This design was run with a modified .lib file in place of the original IHP SG13G2 PDK's. Gate delays, capacitances and power were changed (see the excerpt below), so these are not the results of the original IHP SG13G2. The PDK's .lef, .gds and wire RC files are unchanged.

**config.mk**
```make
export PLATFORM = ihp-sg13g2
export DESIGN_NAME = uart_apb_fifo_regs
export DESIGN_NICKNAME = d
export VERILOG_FILES = /design/src/rtl/uart_pkg.sv /design/src/rtl/uart_sync_fifo.sv /design/src/rtl/uart_apb_fifo_regs.sv
export SDC_FILE = /design/constraint.sdc
export NUM_CORES = 1
export LEC_CHECK = 0
export ABC_CLOCK_PERIOD_IN_PS = 4090
export BUFFER_PORTS_ARGS = -buffer_cell sg13g2_buf_4
export CAP_MARGIN = 15
export CORE_UTILIZATION = 60
export DETAILED_ROUTE_END_ITERATION = 7
export LIB_FILES = /design/modified/sg13g2_stdcell_typ_1p20V_25C.lib
export PLACE_DENSITY_LB_ADDON = 0.2
export REMOVE_ABC_BUFFERS = 1
export SLEW_MARGIN = 20
export SYNTH_ARGS = -nofsm -noshare
export SYNTH_HDL_FRONTEND = slang
export SYNTH_SLANG_ARGS = --single-unit
```
**constraint.sdc**
```tcl
create_clock -name pClk -period 4.09 [get_ports pClk]
set_input_delay 1.227 -clock pClk [delete_from_list [all_inputs] [get_ports pClk]]
set_output_delay 1.227 -clock pClk [all_outputs]
set_load 0.005 [all_outputs]
```
**src/rtl/uart_pkg.sv**
```systemverilog
// Shared register map, interrupt bit indices and STATUS field positions for the UART APB front-end.
package uart_pkg;

    localparam logic [7:0] ADDR_DATA     = 8'h00;
    localparam logic [7:0] ADDR_STATUS   = 8'h04;
    localparam logic [7:0] ADDR_CTRL     = 8'h08;
    localparam logic [7:0] ADDR_IRQ_EN   = 8'h0C;
    localparam logic [7:0] ADDR_IRQ_STAT = 8'h10;
    localparam logic [7:0] ADDR_BAUD     = 8'h14;

    localparam int unsigned IRQ_W        = 5;
    localparam int unsigned IRQ_RX_THR   = 0;
    localparam int unsigned IRQ_TX_EMPTY = 1;
    localparam int unsigned IRQ_RX_OVR   = 2;
    localparam int unsigned IRQ_FRAME    = 3;
    localparam int unsigned IRQ_TX_OVF   = 4;

    localparam int unsigned ST_TX_FULL  = 0;
    localparam int unsigned ST_TX_EMPTY = 1;
    localparam int unsigned ST_RX_FULL  = 2;
    localparam int unsigned ST_RX_EMPTY = 3;
    localparam int unsigned ST_TX_LVL   = 8;
    localparam int unsigned ST_RX_LVL   = 16;

    localparam int unsigned DATA_FE_BIT = 9;

    typedef struct packed {
        logic [7:0] rx_thresh;
        logic       rx_en;
        logic       tx_en;
    } ctrl_t;

endpackage

```
**src/rtl/uart_sync_fifo.sv**
```systemverilog
// First-word-fall-through synchronous FIFO; a push into a full FIFO is accepted only alongside a real pop.
module uart_sync_fifo #(
    parameter int unsigned WIDTH = 8,
    parameter int unsigned DEPTH = 16
) (
    input  logic                     clk,
    input  logic                     rst,
    input  logic                     push,
    input  logic                     pop,
    input  logic [WIDTH-1:0]         din,
    output logic [WIDTH-1:0]         dout,
    output logic                     full,
    output logic                     empty,
    output logic [$clog2(DEPTH):0]   level
);
    localparam int unsigned AW = $clog2(DEPTH);
    localparam int unsigned LW = AW + 1;

    logic [AW-1:0]    wr_ptr_q, wr_ptr_d;
    logic [AW-1:0]    rd_ptr_q, rd_ptr_d;
    logic [LW-1:0]    level_q, level_d;
    logic [WIDTH-1:0] mem_q [DEPTH];
    logic [WIDTH-1:0] mem_d [DEPTH];
    logic             push_ok, pop_ok;

    assign full  = (level_q == LW'(DEPTH));
    assign empty = (level_q == '0);
    assign level = level_q;
    assign dout  = empty ? '0 : mem_q[rd_ptr_q];

    always_comb begin
        pop_ok   = pop && !empty;
        push_ok  = push && (!full || pop_ok);
        mem_d    = mem_q;
        if (push_ok) begin
            mem_d[wr_ptr_q] = din;
        end
        wr_ptr_d = wr_ptr_q + AW'(push_ok);
        rd_ptr_d = rd_ptr_q + AW'(pop_ok);
        level_d  = level_q + LW'(push_ok) - LW'(pop_ok);
    end

    always_ff @(posedge clk or posedge rst) begin
        if (rst) begin
            wr_ptr_q <= '0;
            rd_ptr_q <= '0;
            level_q  <= '0;
        end else begin
            wr_ptr_q <= wr_ptr_d;
            rd_ptr_q <= rd_ptr_d;
            level_q  <= level_d;
        end
    end

    // Storage needs no reset: dout is gated while empty.
    always_ff @(posedge clk) begin
        mem_q <= mem_d;
    end

endmodule

```
**src/rtl/uart_apb_fifo_regs.sv**
```systemverilog
// APB register front-end for the UART: TX/RX FIFOs, baud divisor, maskable interrupts with sticky errors.
module uart_apb_fifo_regs
    import uart_pkg::*;
#(
    parameter int unsigned DATA_W       = 8,
    parameter int unsigned TX_DEPTH     = 16,
    parameter int unsigned RX_DEPTH     = 16,
    parameter logic [15:0] BAUD_DIV_RST = 16'd325
) (
    input  logic              pClk,
    input  logic              pReset,
    input  logic              pSel,
    input  logic              pEnable,
    input  logic              pWrite,
    input  logic [31:0]       pAddr,
    input  logic [31:0]       pWdata,
    output logic [31:0]       pReadData,
    output logic [DATA_W-1:0] tx_data,
    output logic              tx_valid,
    input  logic              tx_ready,
    input  logic [DATA_W-1:0] rx_data,
    input  logic              rx_valid,
    input  logic              rx_frame_err,
    output logic [15:0]       baud_div,
    output logic              irq
);
    localparam int unsigned TX_LW = $clog2(TX_DEPTH) + 1;
    localparam int unsigned RX_LW = $clog2(RX_DEPTH) + 1;
    localparam int unsigned RX_W  = DATA_W + 1;

    ctrl_t            ctrl_q, ctrl_d;
    logic [IRQ_W-1:0] irq_en_q, irq_en_d;
    logic [15:0]      baud_q, baud_d;
    logic             rx_ovr_q, rx_ovr_d;
    logic             frame_q, frame_d;
    logic             tx_ovf_q, tx_ovf_d;
    logic             irq_q, irq_d;

    logic [7:0]       addr;
    logic             wr_en, rd_en;
    logic             tx_push, tx_pop, tx_full, tx_empty;
    logic             rx_push, rx_pop, rx_full, rx_empty;
    logic [TX_LW-1:0] tx_level;
    logic [RX_LW-1:0] rx_level;
    logic [RX_W-1:0]  rx_dout;
    logic             tx_ovf_set, rx_ovr_set, frame_set, rx_thr;
    logic [IRQ_W-1:0] irq_stat;
    logic             unused_ok;

    assign addr      = pAddr[7:0];
    assign wr_en     = pSel && pEnable && pWrite;
    assign rd_en     = pSel && pEnable && !pWrite;
    assign unused_ok = ^{pAddr, pWdata};

    assign tx_valid   = ctrl_q.tx_en && !tx_empty;
    assign tx_push    = wr_en && (addr == ADDR_DATA);
    assign tx_pop     = tx_valid && tx_ready;
    assign tx_ovf_set = tx_push && tx_full && !tx_pop;

    assign rx_push    = rx_valid && ctrl_q.rx_en;
    assign rx_pop     = rd_en && (addr == ADDR_DATA) && !rx_empty;
    assign rx_ovr_set = rx_push && rx_full && !rx_pop;
    assign frame_set  = rx_push && rx_frame_err;

    uart_sync_fifo #(.WIDTH(DATA_W), .DEPTH(TX_DEPTH)) u_tx_fifo (
        .clk   (pClk),
        .rst   (pReset),
        .push  (tx_push),
        .pop   (tx_pop),
        .din   (pWdata[DATA_W-1:0]),
        .dout  (tx_data),
        .full  (tx_full),
        .empty (tx_empty),
        .level (tx_level)
    );

    uart_sync_fifo #(.WIDTH(RX_W), .DEPTH(RX_DEPTH)) u_rx_fifo (
        .clk   (pClk),
        .rst   (pReset),
        .push  (rx_push),
        .pop   (rx_pop),
        .din   ({rx_frame_err, rx_data}),
        .dout  (rx_dout),
        .full  (rx_full),
        .empty (rx_empty),
        .level (rx_level)
    );

    assign rx_thr = (ctrl_q.rx_thresh != 8'd0) && (8'(rx_level) >= ctrl_q.rx_thresh);

    always_comb begin
        irq_stat               = '0;
        irq_stat[IRQ_RX_THR]   = rx_thr;
        irq_stat[IRQ_TX_EMPTY] = tx_empty;
        irq_stat[IRQ_RX_OVR]   = rx_ovr_q;
        irq_stat[IRQ_FRAME]    = frame_q;
        irq_stat[IRQ_TX_OVF]   = tx_ovf_q;
    end

    // Register writes, then sticky sets so a same-cycle set beats W1C.
    always_comb begin
        ctrl_d   = ctrl_q;
        irq_en_d = irq_en_q;
        baud_d   = baud_q;
        rx_ovr_d = rx_ovr_q;
        frame_d  = frame_q;
        tx_ovf_d = tx_ovf_q;
        if (wr_en) begin
            case (addr)
                ADDR_CTRL: begin
                    ctrl_d.tx_en     = pWdata[0];
                    ctrl_d.rx_en     = pWdata[1];
                    ctrl_d.rx_thresh = pWdata[15:8];
                end
                ADDR_IRQ_EN: irq_en_d = pWdata[IRQ_W-1:0];
                ADDR_IRQ_STAT: begin
                    if (pWdata[IRQ_RX_OVR]) rx_ovr_d = 1'b0;
                    if (pWdata[IRQ_FRAME])  frame_d  = 1'b0;
                    if (pWdata[IRQ_TX_OVF]) tx_ovf_d = 1'b0;
                end
                ADDR_BAUD: baud_d = pWdata[15:0];
                default: ;
            endcase
        end
        if (rx_ovr_set) rx_ovr_d = 1'b1;
        if (frame_set)  frame_d  = 1'b1;
        if (tx_ovf_set) tx_ovf_d = 1'b1;
        irq_d = |(irq_stat & irq_en_q);
    end

    always_ff @(posedge pClk or posedge pReset) begin
        if (pReset) begin
            ctrl_q   <= '0;
            irq_en_q <= '0;
            baud_q   <= BAUD_DIV_RST;
            rx_ovr_q <= 1'b0;
            frame_q  <= 1'b0;
            tx_ovf_q <= 1'b0;
            irq_q    <= 1'b0;
        end else begin
            ctrl_q   <= ctrl_d;
            irq_en_q <= irq_en_d;
            baud_q   <= baud_d;
            rx_ovr_q <= rx_ovr_d;
            frame_q  <= frame_d;
            tx_ovf_q <= tx_ovf_d;
            irq_q    <= irq_d;
        end
    end

    assign baud_div = baud_q;
    assign irq      = irq_q;

    always_comb begin
        pReadData = '0;
        if (pSel && !pWrite) begin
            case (addr)
                ADDR_DATA: begin
                    pReadData              = 32'(rx_dout[DATA_W-1:0]);
                    pReadData[DATA_FE_BIT] = rx_dout[DATA_W];
                end
                ADDR_STATUS: begin
                    pReadData[ST_TX_FULL]      = tx_full;
                    pReadData[ST_TX_EMPTY]     = tx_empty;
                    pReadData[ST_RX_FULL]      = rx_full;
                    pReadData[ST_RX_EMPTY]     = rx_empty;
                    pReadData[ST_TX_LVL +: 8]  = 8'(tx_level);
                    pReadData[ST_RX_LVL +: 8]  = 8'(rx_level);
                end
                ADDR_CTRL:     pReadData = {16'h0, ctrl_q.rx_thresh, 6'h0, ctrl_q.rx_en, ctrl_q.tx_en};
                ADDR_IRQ_EN:   pReadData = 32'(irq_en_q);
                ADDR_IRQ_STAT: pReadData = 32'(irq_stat);
                ADDR_BAUD:     pReadData = 32'(baud_q);
                default:       pReadData = '0;
            endcase
        end
    end

endmodule

```
**ihp-sg13g2_excerpts/config.mk**
```make
# From ihp-sg13g2/config.mk (excerpt)
# The design's config.mk overrides what is set with ?=.
export DONT_USE_CELLS += \
sg13g2_lgcp_1 \
sg13g2_sighold \
sg13g2_slgcp_1 \
sg13g2_dfrbp_2
export IO_PLACER_V ?= Metal2
export IO_PLACER_H ?= Metal3
export MIN_ROUTING_LAYER    ?= Metal2
export MAX_ROUTING_LAYER    ?= Metal5
```
**ihp-sg13g2_excerpts/tech.lef**
```lef
# From ihp-sg13g2/lef/sg13g2_tech.lef (excerpt)
LAYER Metal2
  TYPE ROUTING ;
  DIRECTION VERTICAL ;
  PITCH 0.48 ;
  WIDTH 0.20 ;
END Metal2
LAYER Metal3
  TYPE ROUTING ;
  DIRECTION HORIZONTAL ;
  PITCH 0.42 ;
  WIDTH 0.20 ;
END Metal3
LAYER Metal4
  TYPE ROUTING ;
  DIRECTION VERTICAL ;
  PITCH 0.48 ;
  WIDTH 0.20 ;
END Metal4
LAYER Metal5
  TYPE ROUTING ;
  DIRECTION HORIZONTAL ;
  PITCH 0.42 ;
  WIDTH 0.20 ;
END Metal5
# From ihp-sg13g2/lef/sg13g2_stdcell.lef (excerpt)
SITE CoreSite
  CLASS CORE ;
  SIZE 0.48 BY 3.78 ;
END CoreSite
```
**ihp-sg13g2_excerpts/setRC.tcl**
```tcl
# From ihp-sg13g2/setRC.tcl (excerpt)
# kohm/um and pF/um, for estimates until the routed wires are extracted.
set_layer_rc -layer Metal2 -resistance 2.53519E-03 -capacitance 1.69121E-04
set_layer_rc -layer Metal3 -resistance 1.54329E-03 -capacitance 1.82832E-04
set_layer_rc -layer Metal4 -resistance 6.31424E-04 -capacitance 1.66454E-04
set_layer_rc -layer Metal5 -resistance 6.84051E-04 -capacitance 8.57431E-05
set_wire_rc -signal -resistance 2.07259E-03 -capacitance 1.73072E-04
set_wire_rc -clock -resistance 2.48603E-03 -capacitance 1.44812E-04
```
**ihp-sg13g2_excerpts/modified/cells.lib**
```liberty
/* modified .lib (not the original values) */
/* An excerpt, not the whole library; the values are the modified ones that the flow read. Cells:
   for some kinds of gate, the type with the most instances after synthesis of the first run. Some
   cells of the worst setup path after layout of the first run are included. Some of that path's
   arcs have their delay table, with only the index points near the path's slews and loads. Of an
   arc's conditions, only those that set its delay on the path are kept. The other tables are
   samples, cut to their first index points. Other cells, attributes and tables are omitted. */
/* /design/modified/sg13g2_stdcell_typ_1p20V_25C.lib (modified) */
library (sg13g2_stdcell_typ_1p20V_25C) {
  delay_model : table_lookup;
  capacitive_load_unit (1,pf);
  leakage_power_unit : "1pW";
  time_unit : "1ns";
  voltage_unit : "1V";
  nom_voltage : 1.2;
  power_lut_template (POWER_7x7ds1) {
    variable_1 : input_transition_time;
    variable_2 : total_output_net_capacitance;
  }
  lu_table_template (TIMING_DELAY_7x7ds1) {
    variable_1 : input_net_transition;
    variable_2 : total_output_net_capacitance;
  }
  power_lut_template (passive_POWER_7x1ds1) {
    variable_1 : input_transition_time;
  }
  cell (sg13g2_a221oi_1) {
    area : 14.5152;
    pin (Y) {
      direction : "output";
      function : "!((A1*A2)+(B1*B2)+C1)";
      timing () {
        related_pin : "A2";
        timing_sense : negative_unate;
        timing_type : combinational;
        when : "(A1 * !B1 * !B2 * !C1)";
        cell_fall (TIMING_DELAY_7x7ds1) {
          index_1 ("0.0186, 0.0966");
          index_2 ("0.001, 0.0234");
          values ( \
            "0.0695553, 0.195697", \
            "0.111376, 0.242753" \
          );
        }
      }
    }
    pin (A1) {
      direction : "input";
      capacitance : 0.00296655;
      rise_capacitance : 0.00294125;
      fall_capacitance : 0.00299185;
    }
    pin (A2) {
      direction : "input";
      capacitance : 0.00300247;
      rise_capacitance : 0.00305076;
      fall_capacitance : 0.00295419;
    }
    pin (B1) {
      direction : "input";
      capacitance : 0.00292453;
      rise_capacitance : 0.00291621;
      fall_capacitance : 0.00293285;
    }
    pin (B2) {
      direction : "input";
      capacitance : 0.00302059;
      rise_capacitance : 0.00308525;
      fall_capacitance : 0.00295594;
    }
    pin (C1) {
      direction : "input";
      capacitance : 0.0028559;
      rise_capacitance : 0.00293337;
      fall_capacitance : 0.00277843;
    }
  }
  cell (sg13g2_a22oi_1) {
    area : 10.8486;
    cell_leakage_power : 130.533;
    pin (Y) {
      direction : "output";
      function : "!((A1*A2)+(B1*B2))";
    }
    pin (A1) {
      direction : "input";
      capacitance : 0.00310361;
      rise_capacitance : 0.00308057;
      fall_capacitance : 0.00312665;
    }
    pin (A2) {
      direction : "input";
      capacitance : 0.00309569;
      rise_capacitance : 0.00314706;
      fall_capacitance : 0.00304433;
    }
    pin (B1) {
      direction : "input";
      capacitance : 0.00303787;
      rise_capacitance : 0.00317505;
      fall_capacitance : 0.0029007;
    }
    pin (B2) {
      direction : "input";
      capacitance : 0.00301539;
      rise_capacitance : 0.00307879;
      fall_capacitance : 0.002952;
    }
  }
  cell (sg13g2_and2_1) {
    area : 9.072;
    cell_leakage_power : 158.251;
    pin (X) {
      direction : "output";
      function : "(A*B)";
    }
    pin (A) {
      direction : "input";
      capacitance : 0.00266969;
      rise_capacitance : 0.00267159;
      fall_capacitance : 0.00266778;
    }
    pin (B) {
      direction : "input";
      capacitance : 0.00266293;
      rise_capacitance : 0.00271897;
      fall_capacitance : 0.00260688;
    }
  }
  cell (sg13g2_and3_1) {
    area : 12.7008;
    pin (X) {
      direction : "output";
      function : "(A*B*C)";
      timing () {
        related_pin : "C";
        timing_sense : positive_unate;
        timing_type : combinational;
        cell_rise (TIMING_DELAY_7x7ds1) {
          index_1 ("0.0966, 0.174");
          index_2 ("0.0234, 0.039");
          values ( \
            "0.164329, 0.199095", \
            "0.181896, 0.216861" \
          );
        }
      }
    }
    pin (A) {
      direction : "input";
      capacitance : 0.00266251;
      rise_capacitance : 0.00265503;
      fall_capacitance : 0.00266997;
    }
    pin (B) {
      direction : "input";
      capacitance : 0.00264013;
      rise_capacitance : 0.00268436;
      fall_capacitance : 0.0025959;
    }
    pin (C) {
      direction : "input";
      capacitance : 0.0026486;
      rise_capacitance : 0.00270544;
      fall_capacitance : 0.00259177;
    }
  }
  cell (sg13g2_buf_1) {
    area : 7.2576;
    cell_leakage_power : 84.9441;
    pin (X) {
      direction : "output";
      function : "A";
      timing () {
        related_pin : "A";
        timing_sense : positive_unate;
        timing_type : combinational;
        cell_rise (TIMING_DELAY_7x7ds1) {
          index_1 ("0.0186, 0.0966, 0.174, 0.3294, 0.6408");
          index_2 ("0.001, 0.0234");
          values ( \
            "0.0506949, 0.117621", \
            "0.0846338, 0.152213", \
            "0.105864, 0.174195", \
            "0.135566, 0.206758", \
            "0.175497, 0.253988" \
          );
        }
      }
      internal_power () {
        related_pin : "A";
        rise_power (POWER_7x7ds1) {
          index_1 ("0.0186, 0.0966, 0.174");
          index_2 ("0.001, 0.0234");
          values ( \
            "0.00337151, 0.00361341", \
            "0.0032114, 0.00340967", \
            "0.00323381, 0.00337927" \
          );
        }
      }
    }
    pin (A) {
      direction : "input";
      capacitance : 0.00224076;
      rise_capacitance : 0.0022698;
      fall_capacitance : 0.00221171;
    }
  }
  cell (sg13g2_dfrbpq_1) {
    area : 48.9888;
    cell_leakage_power : 515.621;
    pin (Q) {
      direction : "output";
      function : "IQ";
      timing () {
        related_pin : "CLK";
        timing_sense : non_unate;
        timing_type : rising_edge;
        cell_rise (TIMING_DELAY_7x7ds1) {
          index_1 ("0.0186, 0.0966");
          index_2 ("0.001, 0.0234");
          values ( \
            "0.164128, 0.232634", \
            "0.203577, 0.272687" \
          );
        }
      }
    }
    pin (CLK) {
      direction : "input";
      capacitance : 0.00216035;
      rise_capacitance : 0.00231609;
      fall_capacitance : 0.00197865;
      internal_power () {
        rise_power (passive_POWER_7x1ds1) {
          index_1 ("0.0186, 0.0966");
          values ( \
            "0.00894791, 0.00863501" \
          );
        }
      }
    }
    pin (D) {
      direction : "input";
      capacitance : 0.0011073;
      rise_capacitance : 0.00109943;
      fall_capacitance : 0.00111518;
    }
    pin (RESET_B) {
      direction : "input";
      capacitance : 0.00396759;
      rise_capacitance : 0.00397534;
      fall_capacitance : 0.00396114;
    }
    ff (IQ,IQN) {
      clear : "RESET_B'";
      clocked_on : "CLK";
      next_state : "D";
    }
  }
  cell (sg13g2_inv_1) {
    area : 5.4432;
    cell_leakage_power : 54.8128;
    pin (Y) {
      direction : "output";
      function : "!(A)";
      timing () {
        related_pin : "A";
        timing_sense : negative_unate;
        timing_type : combinational;
        cell_rise (TIMING_DELAY_7x7ds1) {
          index_1 ("0.0186, 0.0966");
          index_2 ("0.001, 0.0234");
          values ( \
            "0.020976, 0.0865948", \
            "0.0406301, 0.129927" \
          );
        }
      }
    }
    pin (A) {
      direction : "input";
      capacitance : 0.00243733;
      rise_capacitance : 0.00248132;
      fall_capacitance : 0.00239335;
    }
  }
  cell (sg13g2_mux2_1) {
    area : 18.144;
    cell_leakage_power : 369.509;
    pin (X) {
      direction : "output";
      function : "(!S*A0)+(S*A1)";
      timing () {
        related_pin : "A0";
        timing_sense : positive_unate;
        timing_type : combinational;
        cell_rise (TIMING_DELAY_7x7ds1) {
          index_1 ("0.0186, 0.0966, 0.174");
          index_2 ("0.001, 0.0234");
          values ( \
            "0.0855388, 0.162", \
            "0.12399, 0.200812", \
            "0.150155, 0.227944" \
          );
        }
      }
      internal_power () {
        related_pin : "S";
        rise_power (POWER_7x7ds1) {
          index_1 ("0.0186, 0.0966, 0.174");
          index_2 ("0.001, 0.0234, 0.039");
          values ( \
            "0.00953061, 0.00993024, 0.00995911", \
            "0.0094347, 0.00981407, 0.00987539", \
            "0.00940194, 0.00970697, 0.00977165" \
          );
        }
      }
    }
    pin (A0) {
      direction : "input";
      capacitance : 0.00247469;
      rise_capacitance : 0.00251248;
      fall_capacitance : 0.00243689;
    }
    pin (A1) {
      direction : "input";
      capacitance : 0.0025673;
      rise_capacitance : 0.00260494;
      fall_capacitance : 0.00252966;
    }
    pin (S) {
      direction : "input";
      capacitance : 0.00449478;
      rise_capacitance : 0.00453597;
      fall_capacitance : 0.00445359;
    }
  }
  cell (sg13g2_nand2_1) {
    area : 7.2576;
    cell_leakage_power : 102.369;
    pin (Y) {
      direction : "output";
      function : "!(A*B)";
      timing () {
        related_pin : "A";
        timing_sense : negative_unate;
        timing_type : combinational;
        cell_rise (TIMING_DELAY_7x7ds1) {
          index_1 ("0.0186, 0.0966, 0.174");
          index_2 ("0.001, 0.0234, 0.039");
          values ( \
            "0.0247626, 0.0946777, 0.141805", \
            "0.0476391, 0.141169, 0.189977", \
            "0.0590554, 0.178006, 0.232643" \
          );
        }
      }
    }
    pin (A) {
      direction : "input";
      capacitance : 0.00222217;
      rise_capacitance : 0.00225428;
      fall_capacitance : 0.00219005;
    }
    pin (B) {
      direction : "input";
      capacitance : 0.00229315;
      rise_capacitance : 0.00238394;
      fall_capacitance : 0.00220235;
    }
  }
  cell (sg13g2_nor2_1) {
    area : 7.2576;
    cell_leakage_power : 94.5328;
    pin (Y) {
      direction : "output";
      function : "!(A+B)";
    }
    pin (A) {
      direction : "input";
      capacitance : 0.00261498;
      rise_capacitance : 0.00259047;
      fall_capacitance : 0.00263949;
    }
    pin (B) {
      direction : "input";
      capacitance : 0.00251039;
      rise_capacitance : 0.00257378;
      fall_capacitance : 0.00244699;
    }
  }
  cell (sg13g2_nor4_1) {
    area : 10.8864;
    pin (Y) {
      direction : "output";
      function : "!(A+B+C+D)";
      timing () {
        related_pin : "B";
        timing_sense : negative_unate;
        timing_type : combinational;
        cell_rise (TIMING_DELAY_7x7ds1) {
          index_1 ("0.0186, 0.0966");
          index_2 ("0.001, 0.0234, 0.039");
          values ( \
            "0.119851, 0.408041, 0.605943", \
            "0.146918, 0.436436, 0.634984" \
          );
        }
      }
    }
    pin (A) {
      direction : "input";
      capacitance : 0.0025686;
      rise_capacitance : 0.00253906;
      fall_capacitance : 0.00259814;
    }
    pin (B) {
      direction : "input";
      capacitance : 0.00258258;
      rise_capacitance : 0.00257473;
      fall_capacitance : 0.00259042;
    }
    pin (C) {
      direction : "input";
      capacitance : 0.0025562;
      rise_capacitance : 0.00256811;
      fall_capacitance : 0.00254429;
    }
    pin (D) {
      direction : "input";
      capacitance : 0.00243603;
      rise_capacitance : 0.00251504;
      fall_capacitance : 0.00235703;
    }
  }
  cell (sg13g2_o21ai_1) {
    area : 9.072;
    cell_leakage_power : 117.775;
    pin (Y) {
      direction : "output";
      function : "!((A1+A2)*B1)";
      timing () {
        related_pin : "A2";
        timing_sense : negative_unate;
        timing_type : combinational;
        cell_rise (TIMING_DELAY_7x7ds1) {
          index_1 ("0.0966, 0.174, 0.3294");
          index_2 ("0.001, 0.0234");
          values ( \
            "0.0738338, 0.211673", \
            "0.0911753, 0.240908", \
            "0.116194, 0.295253" \
          );
        }
      }
    }
    pin (A1) {
      direction : "input";
      capacitance : 0.00364127;
      rise_capacitance : 0.00374131;
      fall_capacitance : 0.00354123;
    }
    pin (A2) {
      direction : "input";
      capacitance : 0.00360785;
      rise_capacitance : 0.00380974;
      fall_capacitance : 0.00340595;
    }
    pin (B1) {
      direction : "input";
      capacitance : 0.0034664;
      rise_capacitance : 0.00356359;
      fall_capacitance : 0.00336921;
    }
  }
  cell (sg13g2_or3_1) {
    area : 12.7008;
    cell_leakage_power : 96.3192;
    pin (X) {
      direction : "output";
      function : "(A+B+C)";
      timing () {
        related_pin : "A";
        timing_sense : positive_unate;
        timing_type : combinational;
        cell_rise (TIMING_DELAY_7x7ds1) {
          index_1 ("0.0186, 0.0966, 0.174");
          index_2 ("0.001, 0.0234");
          values ( \
            "0.0593919, 0.121621", \
            "0.0970066, 0.159599", \
            "0.12258, 0.186177" \
          );
        }
      }
    }
    pin (A) {
      direction : "input";
      capacitance : 0.002698;
      rise_capacitance : 0.002709;
      fall_capacitance : 0.00268701;
    }
    pin (B) {
      direction : "input";
      capacitance : 0.00262874;
      rise_capacitance : 0.00266696;
      fall_capacitance : 0.00259052;
    }
    pin (C) {
      direction : "input";
      capacitance : 0.0024992;
      rise_capacitance : 0.00259937;
      fall_capacitance : 0.00239905;
    }
  }
  cell (sg13g2_tiehi) {
    area : 7.2576;
    cell_leakage_power : 59.2274;
    pin (L_HI) {
      direction : "output";
      function : "1";
    }
  }
  cell (sg13g2_xnor2_1) {
    area : 14.5152;
    cell_leakage_power : 216.191;
    pin (Y) {
      direction : "output";
      function : "!(A^B)";
      timing () {
        related_pin : "A";
        timing_sense : non_unate;
        timing_type : combinational;
        cell_rise (TIMING_DELAY_7x7ds1) {
          index_1 ("0.0186, 0.0966, 0.174");
          index_2 ("0.001, 0.0234");
          values ( \
            "0.0663632, 0.227426", \
            "0.0999641, 0.266671", \
            "0.120838, 0.300568" \
          );
        }
      }
    }
    pin (A) {
      direction : "input";
      capacitance : 0.00522826;
      rise_capacitance : 0.00525913;
      fall_capacitance : 0.0051974;
    }
    pin (B) {
      direction : "input";
      capacitance : 0.00473213;
      rise_capacitance : 0.00475194;
      fall_capacitance : 0.00471232;
    }
  }
}
```
# results with the modified .lib
* Cells and area after synthesis of the first run, for the excerpt's cell types
** Instances and area
- dfrbpq_1 :: number 333, area 16313.3 um^2
- mux2_1 :: number 308, area 5588.4 um^2
- buf_1 :: number 109, area 791.1 um^2
- nand2_1 :: number 46, area 333.8 um^2
- a22oi_1 :: number 26, area 282.1 um^2
- nor2_1 :: number 24, area 174.2 um^2
- and2_1 :: number 20, area 181.4 um^2
- inv_1 :: number 19, area 103.4 um^2
- xnor2_1 :: number 16, area 232.2 um^2
- o21ai_1 :: number 12, area 108.9 um^2
- and3_1 :: number 10, area 127.0 um^2
- nor4_1 :: number 10, area 108.9 um^2
- a221oi_1 :: number 4, area 58.1 um^2
- or3_1 :: number 2, area 25.4 um^2
- tiehi :: number 1, area 7.3 um^2
- other types (22) :: number 235, area 4712.0 um^2
- total :: number 1175, area 29147.4 um^2

* Slew, load and delay along the final worst setup path of the first run
Extracted parasitics: loads include the wires, and delays are computed at the effective capacitance, not at the whole load.
** Launch
- Path type :: input to output
- Input arrival :: 1.2270 ns
** Arc by arc
- buf_4 :: arc A -> X, transitions fall -> fall, wire delay to the input 0.0000 ns, input transition 0.0001 ns, fanout 4, load capacitance 0.0161 pF, arc delay 0.0652 ns, arrival at the output 1.2922 ns
- nor4_1 :: arc B -> Y, transitions fall -> rise, wire delay to the input 0.0001 ns, input transition 0.0266 ns, fanout 2, load capacitance 0.0123 pF, arc delay 0.2678 ns, arrival at the output 1.5601 ns
- buf_1 :: arc A -> X, transitions rise -> rise, wire delay to the input 0.0002 ns, input transition 0.2746 ns, fanout 6, load capacitance 0.0223 pF, arc delay 0.1916 ns, arrival at the output 1.7519 ns
- and3_1 :: arc C -> X, transitions rise -> rise, wire delay to the input 0.0004 ns, input transition 0.1028 ns, fanout 6, load capacitance 0.0308 pF, arc delay 0.1822 ns, arrival at the output 1.9344 ns
- buf_1 :: arc A -> X, transitions rise -> rise, wire delay to the input 0.0003 ns, input transition 0.1085 ns, fanout 4, load capacitance 0.0198 pF, arc delay 0.1447 ns, arrival at the output 2.0795 ns
- and2_1 :: arc B -> X, transitions rise -> rise, wire delay to the input 0.0002 ns, input transition 0.0909 ns, fanout 2, load capacitance 0.0114 pF, arc delay 0.1041 ns, arrival at the output 2.1838 ns
- a221oi_1 :: arc A2 -> Y, transitions rise -> fall, wire delay to the input 0.0001 ns, input transition 0.0467 ns, fanout 1, load capacitance 0.0043 pF, arc delay 0.1036 ns, arrival at the output 2.2875 ns
- o21ai_1 :: arc A2 -> Y, transitions fall -> rise, wire delay to the input 0.0000 ns, input transition 0.1561 ns, fanout 1, load capacitance 0.0047 pF, arc delay 0.1114 ns, arrival at the output 2.3989 ns
- buf_4 :: arc A -> X, transitions rise -> rise, wire delay to the input 0.0000 ns, input transition 0.0844 ns, fanout 1, load capacitance 0.0120 pF, arc delay 0.1174 ns, arrival at the output 2.5163 ns
** End of the path
- Arrival :: 2.5166 ns
- Data required time :: 2.8630 ns
- Slack :: 0.3464 ns

# results with the modified .lib
==> results of run 1 <==
worst paths after layout:
check                                              from                      endpoint  slack [ns]  depth (start not counted)
max                                            pAddr[4]                  pReadData[0]        0.35                          9
min                                 frame_q$_DFFE_PP0P_           frame_q$_DFFE_PP0P_        0.31                          2
max reg2reg                u_rx_fifo.level[3]$_DFF_PP0_  u_rx_fifo.mem_q[2]$_DFFE_PP_        2.16                          6
min reg2reg                         frame_q$_DFFE_PP0P_           frame_q$_DFFE_PP0P_        0.31                          2
max in group asynchronous                        pReset  u_tx_fifo.level[1]$_DFF_PP0_        2.06                          6
min in group asynchronous                        pReset  u_rx_fifo.level[1]$_DFF_PP0_        1.18                          2
routing by layer:
layer,vias to the layer above,part of all wire [%],GRT usage [%]
Metal5,-,0,0
Metal2,4394,58,25.7
Metal1,5065,-,-
Metal3,134,40,14.2
Metal4,0,1.9,0.106
cells in the final DEF (no fill, tap or decap), types with 2 or more instances in the layout:
cell	n
sg13g2_and3_2	2
sg13g2_a22oi_1	26
sg13g2_xor2_1	9
sg13g2_buf_4	86
sg13g2_and3_1	10
sg13g2_tiehi	272
sg13g2_nand2b_1	9
sg13g2_buf_8	10
sg13g2_a21o_1	6
sg13g2_xnor2_1	16
sg13g2_mux2_1	308
sg13g2_nor3_1	14
sg13g2_buf_1	114
sg13g2_a221oi_1	4
sg13g2_nor4_2	7
sg13g2_nand2_1	46
sg13g2_buf_2	2
sg13g2_and2_1	20
sg13g2_nand4_1	9
sg13g2_o21ai_1	12
sg13g2_nor2b_1	21
sg13g2_or3_1	2
sg13g2_a21oi_1	13
sg13g2_a21oi_2	2
sg13g2_buf_16	48
sg13g2_tielo	11
sg13g2_and4_1	6
sg13g2_nand3_1	17
sg13g2_inv_1	19
sg13g2_mux4_1	77
sg13g2_nor4_1	10
sg13g2_dfrbpq_1	333
sg13g2_nor2_1	24
registers in the layout, indices dropped and copies added, names as in the netlist, 5 cells and up:
register,cells
u_rx_fifo.level,5
u_tx_fifo.mem_q,128
irq_en_q,5
ctrl_q,10
u_rx_fifo.mem_q,144
u_tx_fifo.level,5
baud_div,16
critical path, stage by stage:
cell and delay (ns):
sg13g2_buf_4 0.07, sg13g2_nor4_1 0.27, sg13g2_buf_1 0.19, sg13g2_and3_1 0.18, sg13g2_buf_1 0.14, sg13g2_and2_1 0.10, sg13g2_a221oi_1 0.10, sg13g2_o21ai_1 0.11
sg13g2_buf_4 0.12
cells in the mapped netlist, types with 9 or more instances:
cell type / n / share of area (%)
sg13g2_a21oi_1: 13 / 0.40
sg13g2_a22oi_1: 26 / 0.97
sg13g2_and2_1: 20 / 0.62
sg13g2_and3_1: 10 / 0.44
sg13g2_buf_1: 109 / 2.7
sg13g2_buf_2: 25 / 0.78
sg13g2_dfrbpq_1: 333 / 56
sg13g2_inv_1: 19 / 0.35
sg13g2_mux2_1: 308 / 19
sg13g2_mux4_1: 77 / 10
sg13g2_nand2_1: 46 / 1.1
sg13g2_nand2b_1: 9 / 0.28
sg13g2_nand3_1: 17 / 0.53
sg13g2_nand4_1: 9 / 0.34
sg13g2_nor2_1: 24 / 0.60
sg13g2_nor2b_1: 21 / 0.65
sg13g2_nor3_1: 14 / 0.44
sg13g2_nor4_1: 10 / 0.37
sg13g2_o21ai_1: 12 / 0.37
sg13g2_xnor2_1: 16 / 0.80
sg13g2_xor2_1: 9 / 0.45
stage by stage:
stage	utilization, %	hold WS [ns]
floorplan	-	0.278
global placement	67.7	0.296
detailed placement	67.7	0.306
CTS	72.8	0.314
global route	72.8	0.338
finish	72.8	0.313
power groups by stage:
stage	sequential (mW)	combinational, mW	clock, mW
global placement	3.64	0.116	0
floorplan	3.63	0.0567	0
finish	3.61	0.124	1.96
detailed placement	3.64	0.119	0
CTS	3.61	0.120	1.98
global route	3.61	0.143	2.10
logic make-up after synthesis:
| group | synth area share (%) |
|---|---|
| xor gates and xnor gates | 1.24 |
| and+or+nand+nor | 6.62 |
| buffers and inverters | 4.57 |
| AOI/OAI and AO/OA | 2.31 |
| DFF | 56.0 |
| muxes | 29.2 |
| other | 0.0498 |
layout make-up:
class                      count  area [um^2]  share of cell area, %
clock buffer                  58         2410                   7.00
inverter                      19          103                  0.300
multi-input combinational    675        11500                   33.3
sequential                   333        16300                   47.3
tie                          283         2050                   5.96
timing repair buffer         202         2090                   6.07
==> summary by stage, run 1 <==
Logic synthesis
Synthesis instantiated 37 different standard cells from the library. After synthesis, flip-flops and latches occupy 56.0% of the total area. The main flop type after synthesis is sg13g2_dfrbpq_1. For this run, the number of Yosys warnings is 1. Averaged over all synthesized cells, the footprint is 24.8 um^2. The post-synthesis instance area is 29100 um^2. The synthesis-stage register bit count is 333. The post-synthesis cell count is 1175.

Global route
Entering global routing, the biggest net connects 9 pins. The number of antenna violations at the first check in global routing is 0. The number of global-route vias before repair is 10400.

Global routing used 9.69% of the available tracks. Global routing finished with a remaining overflow of 0. The first global-routing pass estimated 74.6 mm of wire.

Critical path
The kind of start point of the critical path is a primary input. At the worst endpoint, the required time is 2.86 ns. In this run the worst path has a maximum fanout of 6.

Data on the critical path arrives at its endpoint at 2.52 ns. The worst setup path is captured at a primary output. The kind of critical path is in2out.

Detailed routing
For this block, the routed nets add up to 48.2 mm of wire. Across all layers, the routed design uses 9593 vias. The length of routed wiring on Metal2 is 28.0 mm. The number of remaining DRC errors is 0. The detailed-router iteration count before antenna repair is 5. The routed wire length on Metal3 is 19.3 mm. Once detail routing completed, the nets flagged for antenna violations numbered 0. After detailed routing, the number of vias per cell comes to 6.11. The average routed wire per standard cell is 30.7 um.

The total Metal4 wirelength after detailed routing is 903 um. The number of DRC violations after detailed-routing iteration 0 is 467.

Placement
The HPWL after detailed placement is 37.2 mm. Buffers placed on the I/O ports in this run total 86. The instance area after placement is 32100 um^2. The placer congestion estimate is 0.459. The worst setup slack before clock tree synthesis is 0.343 ns. The number of placed cells counting well taps is 1512.

Clock tree
For the worst-skew pair, the clock arrives at the later sink with an insertion delay of 0.32 ns. CTS placed an instance of sg13g2_buf_8 at the clock tree root. The clock sink count is 333. The maximum root-to-sink buffer count is 3. The total of hold buffers inserted after clock tree synthesis is 0. The CTS H-tree depth is 3. The clock-pin slew reported for the worst setup and hold paths after clock tree synthesis is 0.02 ns. The post-CTS repair timing setup buffer count is 0. TritonCTS built the clock tree.

The number of clock buffers added by TritonCTS is 51. The total of cells resized after clock tree synthesis is 0.

STA
The worst clock skew is 0.0122 ns. The max-fanout violation count is 0. At the pin with the least slew margin, the transition time is 0.610 ns. Measured against its own limit, the worst slew margin works out to 75.7%. The count of final max-slew check failures is 0.

The final worst slack is 0.346 ns. Setup repair after global routing left no endpoint under its margin. The count of endpoints failing hold in the final timing report is 0. The summed negative setup slack over all endpoints is 0 ns.

Based on the critical path, the design can be clocked at up to 0.267 GHz. The final setup violation count is 0. The minimum period implied by the final worst setup slack is 3.74 ns.

Dividing the final minimum period by the clock period gives 91.5%.

Final layout
Counting the fill cells in the layout gives 1886. The layout overhead on the synthesized area is 18.2%. The number of diodes added for antenna fixing is 0. The number of standard cells in the final layout excluding fillers is 1570. The post-route cell area is 34500 um^2. The fraction of final layout cells with drive strength greater than 1 is 10.1%. The number of nets in the layout is 1645.

Power and ir drop
The share of total power dissipated in the clock network is 34.4%. Summed over all nets, the switching power comes to 0.953 mW. The net switching share of the total power is 16.7%. Dividing total power by cell area gives a power density of 165 nW/um^2.

The maximum VDD drop is 4110 uV. Of the total power, combinational logic draws 2.2%. The part of the total power dissipated in sequential elements is 63.4%. Cell internal power was estimated by the tool at 4.74 mW.

Total power for the finished layout comes to 5.69 mW. In this run the static leakage power is 1090 nW.

Die
The I/O pin total is 138. The height of the die is 255 um. The area enclosed by the die boundary is 65200 um^2. The core outline area is 47400 um^2. The floorplan step set the die width to 255 um. The standard-cell row count is 57. The initial core utilization is 61.5%. The flow inserted 0 tap cells.

Worst hold path
The worst hold path belongs to the class reg2reg.

Run
Across the run, the number of max-cap violations was 0.

Run status
The run finished with clean final reports.
Power figures use the tool's default switching activity.
==> run 2, diff against run 1 <==
PLACE_DENSITY = 0.81   (was not set)
PLACE_DENSITY_LB_ADDON = not set   (was 0.2)
# results with the modified .lib
==> run 2 against run 1 <==
  * Sequential cell count unchanged
  * First-iteration DRC count up 6.9%
  * Via count up 1.9%
  * Worst setup slack worse by 0.037 ns
  * Sequential share of layout area about the same
  * Total power up 0.23%
  * Highest routed layer unchanged
==> summary by stage, run 2 (synthesis results as in run 1) <==
Run status
The flow ran to the end, and the final reports show no timing, DRC or antenna violations.

Detailed routing
Detailed routing inserted a total of 9777 vias. The first TritonRoute pass finished after 5 iterations. The number of DRC violations after detailed-routing iteration 0 is 499. In this run the remaining antenna-violating nets after routing total 0.

The length of routed wiring on Metal2 is 28.1 mm. After detailed routing, the number of remaining DRC violations is 0. Summed over all nets, wire length on Metal3 after detailed routing comes to 20.4 mm. Dividing the detail-routed wire length by the instance count gives 31.5 um. The final wirelength is 49.4 mm. In the detailed route, the total length drawn on Metal4 is 947 um. In the routed layout, each cell is associated on average with a via count of 6.22.

Final layout
Leaving out fill and tap cells, the most frequent cells in the layout are 333 x sg13g2_dfrbpq_1, 308 x sg13g2_mux2_1, 272 x sg13g2_tiehi, 113 x sg13g2_buf_1, 86 x sg13g2_buf_4. The register with the highest flop count is u_rx_fifo.mem_q. Leaving out fill and tap cells, the most frequent cell in the layout is sg13g2_dfrbpq_1. The area used by sequential logic in the layout is 16300 um^2. The number of inserted filler cells in the final layout is 1892.

The register with the most flip-flops in the layout has 144 of them. The post-route cell area is 34500 um^2. The number of antenna diodes in the final layout is 0. The fraction of final layout cells with drive strength greater than 1 is 10.2%. The number of standard cells in the final layout excluding fillers is 1571.

In the final layout, the multi-input gates occupy 11500 um^2. The final layout contains 1646 nets. Cells fill 72.8% of the core in the end. Relative to the synthesized area, the layout overhead comes to 18.3%.

Clock tree
The clock sink count is 333. The clock-pin slew reported for the worst setup and hold paths after clock tree synthesis is 0.02 ns. TritonCTS built the clock tree. The total of cells resized after clock tree synthesis is 0. The clock passes through at most 3 buffers.

The post-CTS repair timing setup buffer count is 0. The later pin in the worst-skew pair is clocked with a latency of 0.33 ns. The CTS H-tree depth is 3. The CTS buffer count is 51. For this design, the CTS-stage hold fixing added 0 buffers. The cell sitting at the root of the clock tree is a sg13g2_buf_8.

Die
The initial core utilization is 61.5%. The core region is 47400 um^2. The standard-cell row count is 57. The height of the die is 255 um. The floorplan step defined a die boundary enclosing 65200 um^2. From left edge to right edge, the die measures 255 um. The flow inserted 0 tap cells. 138 I/O pins were placed.

STA
For the pin with the worst max-slew slack, the measured transition is 0.591 ns. The clock arrives with 0.00729 ns of skew. Measured against its own limit, the worst slew margin works out to 76.4%. Adding up every negative setup slack in the final design gives 0 ns.

The final setup violation count is 0. The minimum period implied by the final worst setup slack is 3.78 ns. The max-fanout violation count came to 0.

Across all setup checks in the final design, the least slack found is 0.309 ns. The count of final max-slew check failures is 0. Static timing analysis puts the maximum clock frequency at 0.265 GHz. Setup repair after global routing left no endpoint under its margin. The count of endpoints failing hold in the final timing report is 0. The share of the clock period used by the worst path after layout is 92.4%.

Placement
The instance area after placement is 32100 um^2. The congestion estimate from routability-driven global placement came to 0.469. The quantity of I/O buffers inserted on ports is 86.

After legalization and detailed placement, the total HPWL measured 37.6 mm. Prior to clock tree synthesis, the placed netlist has a worst setup slack of 0.343 ns. In this run, placement finished with an instance count of 1513.

Global route
Entering global routing, the biggest net connects 9 pins. The global route total overflow is 0. The total routing usage reported by global routing is 9.88%.

The number of global-route vias before repair is 10500. The number of antenna violations at the first check in global routing is 0. The wire length of the first global-routing pass is 76.3 mm.

Critical path
For the worst setup path, the data arrival time is 2.55 ns. The cell that appears most often on the critical path is sg13g2_buf_1. The kind of critical path is in2out. The largest single stage delay on the critical path is 0.20 ns.

Walking the worst path, the cells encountered are buf_4 > nor4_1 > buf_1 > buf_1 > and3_1 > buf_1 > a22oi_1 > a21oi_1 > buf_4. STA puts the critical path data required time at 2.86 ns. Among all stages on the critical path, the largest delay is contributed by sg13g2_and3_1.

The kind of start point of the critical path is a primary input. STA classifies the critical path endpoint as a primary output. Along the worst path, the maximum fanout reaches 7.

Worst hold path
The min-delay analysis places its worst path in the category reg2reg.

Power and ir drop
In this run the static leakage power is 1090 nW. The worst-case IR drop observed on VDD is 2060 uV. The power per cell area is 165 nW/um^2.

Run
The count of maximum capacitance violations is 0.
-- run 2: cell count changes in the layout (fill, tap and decap cells not counted) --
cell,previous run,this run
sg13g2_buf_1,114,113
sg13g2_buf_2,2,4
-- run 2: where the power goes --
| group | internal (mW) | switching (mW) |
|---|---|---|
| clock | 1.10 | 0.866 |
| combinational | 0.0369 | 0.0882 |
| sequential | 3.60 | 0.0118 |
| total | 4.74 | 0.966 |
-- run 2: critical path: cells and delay by family --
family | cells | cell delay [ns]
compound gates | 2 | 0.24
buf+inv | 5 | 0.74
simple gates | 2 | 0.35
-- run 2: area by class of cell --
| type | count | area share [%] |
|---|---|---|
| inverter | 19 | 0.300 |
| multi-input combinational | 675 | 33.3 |
| clock buffer | 58 | 7.00 |
| sequential | 333 | 47.3 |
| tie | 283 | 5.96 |
| timing repair buffer | 203 | 6.10 |
-- run 2: metal layers --
layer / track usage (%) / share of wire (%) / vias to the layer above
Metal1: - / - / 5065
Metal5: 0 / 0 / -
Metal2: 26.0 / 57 / 4557
Metal3: 14.6 / 41 / 155
Metal4: 0.186 / 1.9 / 0
-- run 2: path summary, 6_finish.rpt --
kind                                         startpoint                              end  slack [ns]  depth (start not counted)
setup / recovery                               pAddr[4]                    pReadData[11]        0.31                          9
hold / removal                      frame_q$_DFFE_PP0P_              frame_q$_DFFE_PP0P_        0.32                          2
setup reg to reg           u_rx_fifo.level[2]$_DFF_PP0_     u_rx_fifo.mem_q[2]$_DFFE_PP_        2.19                          6
hold reg to reg                     frame_q$_DFFE_PP0P_              frame_q$_DFFE_PP0P_        0.32                          2
max in group asynchronous                        pReset  u_tx_fifo.wr_ptr_q[3]$_DFF_PP0_        2.03                          6
min in group asynchronous                        pReset         baud_div[14]$_DFFE_PP0P_        1.15                          2
-- run 2: metrics by stage --
step           hold WS, ns  total power [mW]
6_report             0.322              5.70
5_1_grt              0.340              5.85
4_1_cts              0.320              5.71
3_5_place_dp         0.312              3.76
3_3_place_gp         0.308              3.75
2_1_floorplan        0.278              3.69
==> run 3, diff against run 2 <==
ABC_CLOCK_PERIOD_IN_PS = 4450   (was 4090)
clock period = 4.45 ns   (was 4.09 ns; I/O delays follow)
# results with the modified .lib
==> run 3 against run 2 <==
  * Clock power is 8% lower
  * Register-to-register slack better by 0.37 ns
  * Sequential cell count stayed put
  * Combinational power is 7% lower
  * Die area stayed put
  * Sequential power is 8.0% lower
  * Routed wire length is 0.64% higher
  * Final area is 0.16% lower
  * Critical path type unchanged
  * Largest cell class unchanged
  * Largest power group unchanged
  * Highest routed layer is now Metal5
==> summary by stage, run 3 (synthesis results as in run 1) <==
Final layout
The post-route netlist has 10.1% of its cells at a drive strength greater than 1. The register with the highest flop count is u_rx_fifo.mem_q. The most frequent standard cell in the layout excluding fill and tap cells is sg13g2_dfrbpq_1.

After routing the design area is 34400 um^2. Leaving out fill and tap cells, the most frequent cells in the layout are 333 x sg13g2_dfrbpq_1, 308 x sg13g2_mux2_1, 272 x sg13g2_tiehi, 109 x sg13g2_buf_1, 86 x sg13g2_buf_4. After the last flow step, the layout net total stands at 1639. The repair_antennas step left the layout with diodes totalling 0. The area growth from synthesis to layout is 18.1%. The final core utilization is 72.7%.

After the flow finishes, the layout carries non-filler instances totaling 1564. The number of flip-flops in the largest register is 144.

STA
Setup total negative slack on the finished layout was measured at 0 ns. On the final layout, the worst clock skew is 0.0130 ns. The share of the clock period used by the worst path after layout is 90.3%. The max-fanout violation count was 0.

Hold is met by 0.322 ns. The count of final max-slew check failures is 0. The slew at the pin closest to its max-slew limit is 0.683 ns. The routed design could run at a clock period as short as 4.02 ns. The count of endpoints failing hold in the final timing report was 0. Setup violations remaining at the end of the flow were counted as 0. Setup repair after global routing left no endpoint under its margin. The final worst slack is 0.430 ns. For this run, the top clock speed supported by timing is 0.249 GHz. Headroom to the max-slew limit came out at 72.7%.

Critical path
The kind of end point of the critical path is a primary output. The largest stage delay on the critical path is 0.29 ns. The count of buffering cells on the critical path with inverters included is 3. The data required time at the worst endpoint is 3.12 ns. The endpoint identified for the worst register-to-register timing path is u_tx_fifo.mem_q[121]$_DFFE_PP_. The worst setup slack for register-to-register paths is 2.56 ns. The startpoint identified for the worst register-to-register timing path is u_tx_fifo.level[1]$_DFF_PP0_. The top cell family by delay on the critical path is simple AND/OR/NAND/NOR gates.

The most repeated library cell on the critical path is sg13g2_buf_4. The number of cells on the worst reg-to-reg path is 5. The arrival time at the worst endpoint is 2.69 ns. The worst setup path is launched from a primary input. Of all nets on the critical path, the largest fanout is 8. Walking the worst path, the cells encountered are buf_4 > nor3_1 > and4_1 > buf_1 > a22oi_1 > a21oi_1 > a21o_1 > buf_4. The slowest stage of the critical path belongs to the cell sg13g2_nor3_1. The worst setup path is of the in2out kind.

Clock tree
The post-CTS repair timing setup buffer count is 0. The maximum root-to-sink buffer count is 3. The clock tree from TritonCTS is done.

The clock sink count is 333. At the later pin of the worst-skew pair, clock insertion delay measures 0.33 ns. The H-tree generated during clock tree synthesis spans 3 levels. The tree is rooted in a sg13g2_buf_8.

Once the clock tree was built, the resizer swapped 0 gates to a different size. The number of hold buffers added after CTS was 0. The CTS buffer count is 51. After clock tree synthesis, the clock-pin slew on the worst setup and hold paths is 0.03 ns.

Die
The standard-cell row count is 57. The design received a total of 0 well taps at floorplan. The core outline area is 47400 um^2. The floorplan step set the die width to 255 um. The die is 255 um tall. For this configuration, the core starts out at a cell density of 61.5%.

The floorplan step defined a die boundary enclosing 65200 um^2. For this design the top-level I/O count stands at 138.

Detailed routing
The via count of the routed design is 9750. In this run, the number of DRC markers left after iteration 0 of detailed routing was 541. The pre-antenna-repair detailed-routing pass consisted of 4 iterations. After detailed routing, the number of vias per cell comes to 6.23. Once detail routing completed, the nets flagged for antenna violations numbered 0. After detailed routing, the average wire length per cell comes to 31.8 um. After detailed routing, the total wire length is 49.7 mm. After detailed routing, the number of remaining DRC violations is 0.

Run status
The run finished with clean final reports.

Power and ir drop
The part of the total power dissipated in sequential elements is 63.3%. The part of the power in combinational logic is 2.2%. Net switching is 16.9% of the power. The leakage power of the design is 1110 nW. The power spent charging and discharging nets is 0.888 mW. The clock network fraction of total power is 34.5%. The power per cell area is 152 nW/um^2. VDD sags by at most 5030 uV. The internal portion of the total power is 4.35 mW. The post-route total power is 5.24 mW.

Worst hold path
The path type of the worst min-delay path is reg2reg. Counting instances, the worst hold path has a depth of 1. The critical hold path startpoint is u_tx_fifo.wr_ptr_q[2]$_DFF_PP0_.

The end point of the most critical hold path is u_tx_fifo.wr_ptr_q[2]$_DFF_PP0_.

Global route
The first global-routing pass estimated 76.8 mm of wire. For this run the aggregate overflow at the end of global routing stands at 0. The largest net degree at the start of global routing is 9.

The number of global-route vias before repair is 10500. The number of antenna violations at the first check in global routing is 0. The total routing usage reported by global routing is 10.0%.

Placement
The HPWL after detailed placement is 38.0 mm. The worst setup slack before clock tree synthesis is 0.456 ns. Summing all placed instances gives a cell area of 32000 um^2. During placement, the flow inserted port buffers numbering 86. The number of placed cells counting well taps is 1506. At the end of routability-driven placement, the weighted congestion stood at 0.470.

Run
The count of maximum capacitance violations is 0.
[run 3: layer usage]
metal / wire length, um / part of all wire, % / global-route usage (%)
Metal5: 9 / 0.018 / 0
Metal4: 868 / 1.7 / 0.0730
Metal3: 20300 / 41 / 14.8
Metal2: 28500 / 57 / 26.4
[run 3: area by class of cell]
type,count,area (um^2)
tie cells,283,2050
clock buffers,58,2410
multi-input cells,675,11500
fillers,1846,12900
flip-flops and latches,333,16300
inverters,19,103
repair buffers,196,2050
[run 3: power by group through the flow]
stage | Combinational [mW] | Sequential (mW) | Clock [mW]
6_report | 0.116 | 3.32 | 1.81
5_1_grt | 0.133 | 3.32 | 1.93
4_1_cts | 0.111 | 3.32 | 1.82
3_5_place_dp | 0.110 | 3.34 | 0
3_3_place_gp | 0.107 | 3.34 | 0
2_1_floorplan | 0.0521 | 3.34 | 0
[run 3: worst reg2reg max path, delay by kind of cell (launching register included)]
family | cells | stage delay (ns)
AND/OR/NAND/NOR | 4 | 1.17
flip-flops | 1 | 0.29
multiplexers | 1 | 0.28
[run 3: worst max-delay path by stage]
stage	start	to	depth (start not counted)
after global placement	pAddr[5]	pReadData[9]	8
after detailed placement	pAddr[5]	pReadData[9]	8
after global routing	pAddr[5]	pReadData[9]	8
final	pAddr[5]	pReadData[9]	8
after CTS	pAddr[5]	pReadData[9]	8
after floorplan	pAddr[5]	pReadData[1]	4
